### src/rtl/async_fifo_wr_arbiter_if.sv
// Requester/FIFO write-port bundle for the packet arbiter; master drives requests and FIFO status,
// slave (the arbiter) returns per-requester ready, the FIFO write strobe/word and grant status.
interface async_fifo_wr_arbiter_if #(
    parameter int N = 4,
    parameter int W = 32
);
    localparam int GW = $clog2(N);

    logic [N-1:0]   req_valid;
    logic [N-1:0]   req_last;
    logic [N*W-1:0] req_data;
    logic [N-1:0]   req_ready;
    logic           fifo_wr_full;
    logic           fifo_wr_en;
    logic [W:0]     fifo_wr_data;
    logic [GW-1:0]  grant_id;
    logic           busy;

    modport master (
        output req_valid, req_last, req_data, fifo_wr_full,
        input  req_ready, fifo_wr_en, fifo_wr_data, grant_id, busy
    );

    modport slave (
        input  req_valid, req_last, req_data, fifo_wr_full,
        output req_ready, fifo_wr_en, fifo_wr_data, grant_id, busy
    );
endinterface

### src/rtl/async_fifo_wr_arbiter.sv
// Packet-aware round-robin arbiter for one FIFO write port; grant 1 cycle after request, then 1 beat/cycle.
// Backpressure: ready/write follow ~fifo_wr_full combinationally; the grant is held until the last beat.
module async_fifo_wr_arbiter #(
    parameter int N = 4,
    parameter int W = 32
) (
    input  logic                   clk,
    input  logic                   reset,
    async_fifo_wr_arbiter_if.slave bus
);
    localparam int GW = $clog2(N);

    typedef enum logic {IDLE, GRANT} state_t;

    state_t        state_q, state_d;
    logic [GW-1:0] grant_q, grant_d;
    logic [GW-1:0] rr_ptr_q, rr_ptr_d;
    logic [GW-1:0] sel_idx;
    logic          sel_vld;
    logic          g_valid;
    logic          g_last;
    logic [W-1:0]  g_data;

    // Only the granted requester reaches the outputs; the scan below feeds next-state only.
    assign g_valid = bus.req_valid[grant_q];
    assign g_last  = bus.req_last[grant_q];
    assign g_data  = bus.req_data[int'(grant_q) * W +: W];

    always_comb begin
        sel_vld = 1'b0;
        sel_idx = rr_ptr_q;
        for (int k = 0; k < N; k++) begin
            int idx;
            idx = int'(rr_ptr_q) + k;
            if (idx >= N) idx = idx - N;
            if (!sel_vld && bus.req_valid[idx]) begin
                sel_vld = 1'b1;
                sel_idx = GW'(idx);
            end
        end
    end

    always_comb begin
        state_d        = state_q;
        grant_d        = grant_q;
        rr_ptr_d       = rr_ptr_q;
        bus.req_ready  = '0;
        bus.fifo_wr_en = 1'b0;
        unique case (state_q)
            IDLE: begin
                if (sel_vld) begin
                    grant_d = sel_idx;
                    state_d = GRANT;
                end
            end
            GRANT: begin
                bus.req_ready[grant_q] = ~bus.fifo_wr_full;
                bus.fifo_wr_en         = g_valid & ~bus.fifo_wr_full;
                if (g_valid && !bus.fifo_wr_full && g_last) begin
                    state_d  = IDLE;
                    rr_ptr_d = (grant_q == GW'(N - 1)) ? '0 : grant_q + 1'b1;
                end
            end
            default: state_d = IDLE;
        endcase
    end

    always_ff @(posedge clk or posedge reset) begin
        if (reset) begin
            state_q  <= IDLE;
            grant_q  <= '0;
            rr_ptr_q <= '0;
        end else begin
            state_q  <= state_d;
            grant_q  <= grant_d;
            rr_ptr_q <= rr_ptr_d;
        end
    end

    assign bus.fifo_wr_data = {g_last, g_data};
    assign bus.grant_id     = grant_q;
    assign bus.busy         = (state_q == GRANT);
endmodule

### src/flat_wrapper.sv
// flat-port wrapper written by rule: the top's interface ports become plain ports
module async_fifo_wr_arbiter_flat 
#(
    parameter int N = 4,
    parameter int W = 32
)
  (clk, reset, bus_req_valid, bus_req_last, bus_req_data, bus_fifo_wr_full, bus_req_ready, bus_fifo_wr_en, bus_fifo_wr_data, bus_grant_id, bus_busy);
  async_fifo_wr_arbiter_if #(.N(N), .W(W)) bus_i ();
  input  logic clk;
  input  logic reset;
  input wire logic [$bits(bus_i.req_valid)-1:0] bus_req_valid;
  input wire logic [$bits(bus_i.req_last)-1:0] bus_req_last;
  input wire logic [$bits(bus_i.req_data)-1:0] bus_req_data;
  input wire logic [$bits(bus_i.fifo_wr_full)-1:0] bus_fifo_wr_full;
  output wire logic [$bits(bus_i.req_ready)-1:0] bus_req_ready;
  output wire logic [$bits(bus_i.fifo_wr_en)-1:0] bus_fifo_wr_en;
  output wire logic [$bits(bus_i.fifo_wr_data)-1:0] bus_fifo_wr_data;
  output wire logic [$bits(bus_i.grant_id)-1:0] bus_grant_id;
  output wire logic [$bits(bus_i.busy)-1:0] bus_busy;
  assign bus_i.req_valid = bus_req_valid;
  assign bus_i.req_last = bus_req_last;
  assign bus_i.req_data = bus_req_data;
  assign bus_i.fifo_wr_full = bus_fifo_wr_full;
  assign bus_req_ready = bus_i.req_ready;
  assign bus_fifo_wr_en = bus_i.fifo_wr_en;
  assign bus_fifo_wr_data = bus_i.fifo_wr_data;
  assign bus_grant_id = bus_i.grant_id;
  assign bus_busy = bus_i.busy;
  async_fifo_wr_arbiter #(.N(N), .W(W)) u_core (.clk(clk), .reset(reset), .bus(bus_i));
endmodule
### config.mk
export PLATFORM = asap7
export DESIGN_NAME = async_fifo_wr_arbiter_flat
export DESIGN_NICKNAME = d
export VERILOG_FILES = /design/src/rtl/async_fifo_wr_arbiter_if.sv /design/src/rtl/async_fifo_wr_arbiter.sv /design/src/flat_wrapper.sv
export SDC_FILE = /design/constraint.sdc
export NUM_CORES = 1
export LEC_CHECK = 0
export BUFFER_PORTS_ARGS = -buffer_cell BUFx2_ASAP7_75t_R
export CORE_MARGIN = 1.5
export CORE_UTILIZATION = 41
export CORNER = TC
export CTS_BUF_LIST = BUFx16f_ASAP7_75t_R
export CTS_CLUSTER_DIAMETER = 5
export DETAILED_ROUTE_END_ITERATION = 7
export GPL_ROUTABILITY_DRIVEN = 1
export PLACE_DENSITY_LB_ADDON = 0.3
export SLEW_MARGIN = 10
export SYNTH_ARGS = -nofsm -noshare
export SYNTH_HDL_FRONTEND = slang
export SYNTH_SLANG_ARGS = --single-unit
### constraint.sdc
# times in ps, capacitances in fF
create_clock -name clk -period 288 [get_ports clk]
set_input_delay 14.4 -clock clk [delete_from_list [all_inputs] [get_ports clk]]
set_output_delay 14.4 -clock clk [all_outputs]
set_load 0.5 [all_outputs]
# Word-level counts from Yosys, hierarchy flattened
# Index checks and enable logic that the tools add are counted.
# word_totals
reg_bits	5
latchBits	0
ram_bits	0
rom_bits	0
inputBits	139
out_inout_bits	41
wordCells	75
mem_count	0
# classes
addsub	8
multipliers	0
div_mod_pow	0
order_cmp	10
eq_ne	1
n_shift	1
n_mux	36
n_bitwise	4
n_reduce_logical	12
# op_table
cell	count
32-bit by 4-bit less-than comparator with 1-bit output (second input constant)	4
32-bit 2-to-1 mux	4
128-bit by 8-bit variable part select with 32-bit output	1
32-bit by 4-bit greater-or-equal comparator with 1-bit output (second input constant)	3
32-bit by 4-bit subtractor with 32-bit output (second input constant)	3
1-bit 2-to-1 mux	18
1-bit binary-select mux with 2-bit select	6
2-bit 2-to-1 mux	5
2-bit by 2-bit adder with 3-bit output (second input constant)	2
1-bit logical AND	6
4-bit bitwise AND	1
1-bit zero test	4
4-bit 2-to-1 mux	1
2-bit AND reduction	2
2-bit by 3-bit subtractor with 4-bit output (second input constant)	1
2-bit by 1-bit adder with 3-bit output (second input constant)	1
2-bit by 3-bit greater-or-equal comparator with 1-bit output (second input constant)	1
2-bit by 3-bit less-than comparator with 1-bit output (second input constant)	1
2-bit by 1-bit adder with 2-bit output (second input constant)	1
1-bit demux with 2-bit select	1
2-bit == test (second input constant)	1
2-bit by 1-bit greater-or-equal comparator with 1-bit output (second input constant)	1
1-bit NOT	2
1-bit one-hot mux with 2 select lines	1
1-bit bitwise AND	1

# Depth between registers and ports, before layout
# logic_depth
ltp_word	17
depth_mapped	7
ltp_nobuf	5

# Worst setup path after synthesis
# No wires, ideal clock.
# synth_timing
kind	flip-flop to flip-flop
start	register u_core.grant_q[0], in the netlist u_core.bus.grant_id[0]
end	register u_core.state_q, in the netlist u_core.bus.busy
setup_ps	18.8
arrival_ps	209.5
t_required_ps	269.2
setup_slack_ps	59.7
path_stages_with_launch	8
n_path_buf	2
synth_period_minus_slack_ps	228.3
cell_sequence	DFFASRHQNx1 -> BUFx6f -> AND2x4 -> AO21x1 -> AO22x2 -> BUFx6f -> NAND2x2 -> OA21x2
# synth_between
elab_chain_len	6
elab_cells_between_ends	8
classes_between	mux (6); reduce/logical (2)
# synth_rtl
item	line_no	text
start: declaration	async_fifo_wr_arbiter.sv:16	logic [GW-1:0] grant_q, grant_d;
start signal: assignment	async_fifo_wr_arbiter.sv:75	grant_q <= grant_d;
1-bit binary-select mux with 2-bit select	async_fifo_wr_arbiter.sv:25	assign g_valid = bus.req_valid[grant_q];
1-bit 2-to-1 mux (implied by the code)	async_fifo_wr_arbiter.sv:25	
1-bit logical AND	async_fifo_wr_arbiter.sv:59	if (g_valid && !bus.fifo_wr_full && g_last) begin
1-bit logical AND *	async_fifo_wr_arbiter.sv:59	
1-bit 2-to-1 mux *	async_fifo_wr_arbiter.sv:59	
1-bit one-hot mux with 2 select lines *	async_fifo_wr_arbiter.sv:49	unique case (state_q)
via u_core.state_d	async_fifo_wr_arbiter.sv:15	state_t state_q, state_d;
end signal: assignment	async_fifo_wr_arbiter.sv:74	state_q <= state_d;
end: declaration	async_fifo_wr_arbiter.sv:15	
# Mark *: on every way through the listed nets, which the timed path passes. The rest lies on a longest branch. The select of a mux whose other input is x is not followed.
# A chain may end at the register's enable or synchronous reset.

# Worst setup path in the final report
# layout_timing
start	register u_core.grant_q[0], in the netlist u_core.bus.grant_id[0]
end	output port bus_fifo_wr_data[14]
# layout_between
elab_chain_len	1
# layout_rtl
item	line_no	text
128-bit by 8-bit variable part select with 32-bit output	async_fifo_wr_arbiter.sv:27	assign g_data = bus.req_data[int'(grant_q) * W +: W];
end: declaration	flat_wrapper.sv:17	output wire logic [$bits(bus_i.fifo_wr_data)-1:0] bus_fifo_wr_data;
# Every way passes these cells.

==> summary.txt <==
Run status
  • Status: finished with violations
  • Failing checks: negative setup slack

Global routing
  • Global-route wire length before repair: 1450 µm
  • Total global routing track utilization: 0.0917
  • Final global-route overflow total: 0
  • Pin count of the biggest net entering global routing: 59
  • Via count of the first global-routing pass: 2964

Power and ir drop
  • PwrDens: 19900 nW/µm²
  • Overall power consumption: 0.821 mW
  • Leakage power: 35.5 nW
  • Worst vdd ir: 4.64 mV

Finish
  • Total Nets Final: 587
  • Share of cells above drive strength 1: 0.752
  • Footprint of the multi-input gates: 21.8 µm²
  • FILL cells: 424
  • Synthesis-to-layout area growth: 56.3%
  • Register Area: 1.90 µm²
  • Non-filler instance count after layout: 505
  • Area of all placed cells without fillers: 41.2 µm²
  • Antenna diode count: 0

Die
  • Area of the core: 62.6 µm²
  • Die height: 11.0 µm
  • Site Rows: 29
  • Die X-Extent: 11.0 µm
  • Number of top-level pins: 180
  • Total Die Area: 121 µm²
  • Initial Utilization: 0.421

Clock tree
  • CTS root buf: BUFx16f
  • Maximum buffer depth of the clock tree: 2
  • TritonCTS clock tree: built
  • Number of H-tree levels: 1
  • Num Clock Sinks: 5
  • TritonCTS buffer count: 3
  • Clock transition time at the flip-flop clock pins of the worst setup and hold paths: 7 ps
  • Worst-skew pair later-pin latency: 34 ps
  • Number of buffers inserted by post-CTS setup repair: 0

Timing
  • Transition time at the pin with the least slew margin: 83.0 ps
  • Fmax: 3450 MHz
  • Final clock skew: 1.12 ps
  • Final setup vio count: 8
  • Period utilisation layout: 1.01
  • Hold violation total from the final report: 0
  • Max-Slew Margin vs Limit: 0.741
  • Time the final worst path needs with I/O delays and setup: 290 ps
  • Unrepaired setup endpoints after global routing: true
  • Max-slew violation total from the final report: 0
  • Worst-case setup margin in the final layout: -1.67 ps

Placed design
  • Post-Place Cell Area: 40.1 µm²
  • Post-Place Setup Slack: 36.2 ps
  • Final RePlAce weighted congestion: 0.549
  • Input/output buffers: 179
  • Number of cells in the design after placement: 500
  • HPWL Detailed: 817 µm

Drt
  • Number of detailed-routing iterations run before antenna repair: 4
  • Vias: 3147
  • Routed Antenna Nets: 0
  • Drt via density: 6.23
  • Total wire length: 970 µm
  • Routed wirelength normalized by instance count: 1.92 µm
  • Residual DRC count: 0
  • First-iteration detailed-routing DRC count: 61

Synthesis
  • Summed instance area of the synthesized netlist: 26.4 µm²
  • Largest area contributor in the netlist: AO21x1
  • Synthesized area per cell: 0.0952 µm²
  • Number of register bits inferred by synthesis: 5
  • Area share of the largest cell type after synthesis: 0.229
  • Yosys warning total: 1
  • Sequential element share of the synthesized area: 0.0719
  • Main area contributors after synthesis: AO21x1 (23%), AND2x2 (22%), OA21x2 (14%)
  • Synth Instances: 277
  • Count of distinct cell types in the synthesized netlist: 26

Worst setup path
  • Crit-path max FO: 58
  • Type of origin of the critical path: register
  • Longest individual stage delay on the worst path: 69 ps
  • Crit Path Category: reg -> out
  • Arrival time of the worst setup path: 275 ps
  • List of cells traversed by the critical path: BUFx10, AND2x2, AO21x1, OR2x2, OA21x2, BUFx2
  • Crit. End Element: primary output
  • Max stage delay cell, worst path: DFFASRHQNx1
  • Required time reported for the critical path endpoint: 274 ps

Flow run
  • Maxcap violations: 0

Worst hold path
  • Path category of the worst min-delay check: in -> async
## area by class of cell
| cell class | count | area share |
|---|---|---|
| Multi-Input combinational cell | 233 | 0.529 |
| Timing Repair Buffer | 188 | 0.341 |
| Sequential cell | 5 | 0.0460 |
| Tap cell | 58 | 0.0410 |
| Clock buffer | 3 | 0.0234 |
| Inverter | 12 | 0.0131 |
| Tie cell | 5 | 0.00531 |
| Clock inverter | 1 | 0.00106 |
## layer usage
| metal | wire [µm] | global-route usage | up-vias |
|---|---|---|---|
| M2 | 344 | 0.196 | 1501 |
| M3 | 403 | 0.163 | 276 |
| M4 | 108 | 0.0294 | 108 |
| M6 | 0 | 0 | 0 |
| M5 | 113 | 0.0631 | 0 |
| M1 | - | - | 1262 |
| M7 | 0 | 0 | - |
## critical path, delay by kind of cell (launching register included)
kind,cells,cell delay [ps]
flops,1,69
buf+inv,2,58
simple gates,2,58
compound gates,2,38
## synth_stat cells, drive strengths merged
library cell,count
TIEHI,1
OR4,1
OR3,1
OR2,33
AND3,3
NAND2,5
AOI21,2
AOI22,1
BUF,26
AND2,67
AO222,1
OA22,1
NOR2,5
INV,12
XNOR2,1
OA21,35
AO21,69
OA211,3
AO22,1
OAI22,4
DFFASRHQN,5
## sequential cells by signal (all words and copies together), names as in the netlist
name / cells
u_core.bus.busy: 1
u_core.bus.grant_id: 2
u_core.rr_ptr_q: 2
## where the power goes
group,total (mW),switching [mW],internal [mW]
clock,0.0870,0.0148,0.0722
sequential,0.0487,0.0148,0.0339
combinational,0.685,0.262,0.423
## metrics by stage
step | TNS [ps] | hold slack (ps) | util
final | -4.63 | 5.64 | 0.658
after global placement | 0 | 24.4 | 0.640
after floorplan | 0 | 3.91 | -
after detailed placement | 0 | 24.7 | 0.640
after global routing | -0.958 | 7.81 | 0.658
after CTS | 0 | 6.28 | 0.658
## what timing repair did
action                     in CTS  in global routing
hold buffers                    1                  0
setup endpoints to repair       0                 18
gates resized for setup         0                  2
hold endpoints to repair        5                  0
## cell families after synthesis
logic type | count (synthesis) | share of synthesized area
XOR/XNOR | 1 | 0.00608
AO/OA/AOI/OAI | 117 | 0.432
flip-flops | 5 | 0.0719
AND/OR/NAND/NOR | 115 | 0.389
buffers and inverters | 38 | 0.0996
other | 1 | 0.00166
## final timing paths
path                                         from                     end  slack [ps]  cells past startpoint
max                        u_core.bus.grant_id[0]    bus_fifo_wr_data[14]          -2                      6
min                                         reset  u_core.bus.grant_id[0]           6                      3
max in group asynchronous                   reset      u_core.rr_ptr_q[0]         270                      3
max reg2reg                u_core.bus.grant_id[0]         u_core.bus.busy          38                      6
min reg2reg                    u_core.rr_ptr_q[1]      u_core.rr_ptr_q[1]          87                      1
min in group clk                 bus_req_valid[1]  u_core.bus.grant_id[1]          27                      3
## cell usage in the layout (no fill, tap or decap), types with 2 or more instances in the layout
cell and n:
NOR2x1 4, TIEHIx1 5, BUFx3 5, AND2x2 66, OR2x2 33, OA21x2 35
BUFx2 180, DFFASRHQNx1 5, OAI22x1 4, OA211x2 3, AND3x1 3, AOI21x1 2
BUFx16f 3, INVx1 12, AO21x1 69, NAND2x1 4, BUFx6f 2
Power figures use the tool's default switching activity.
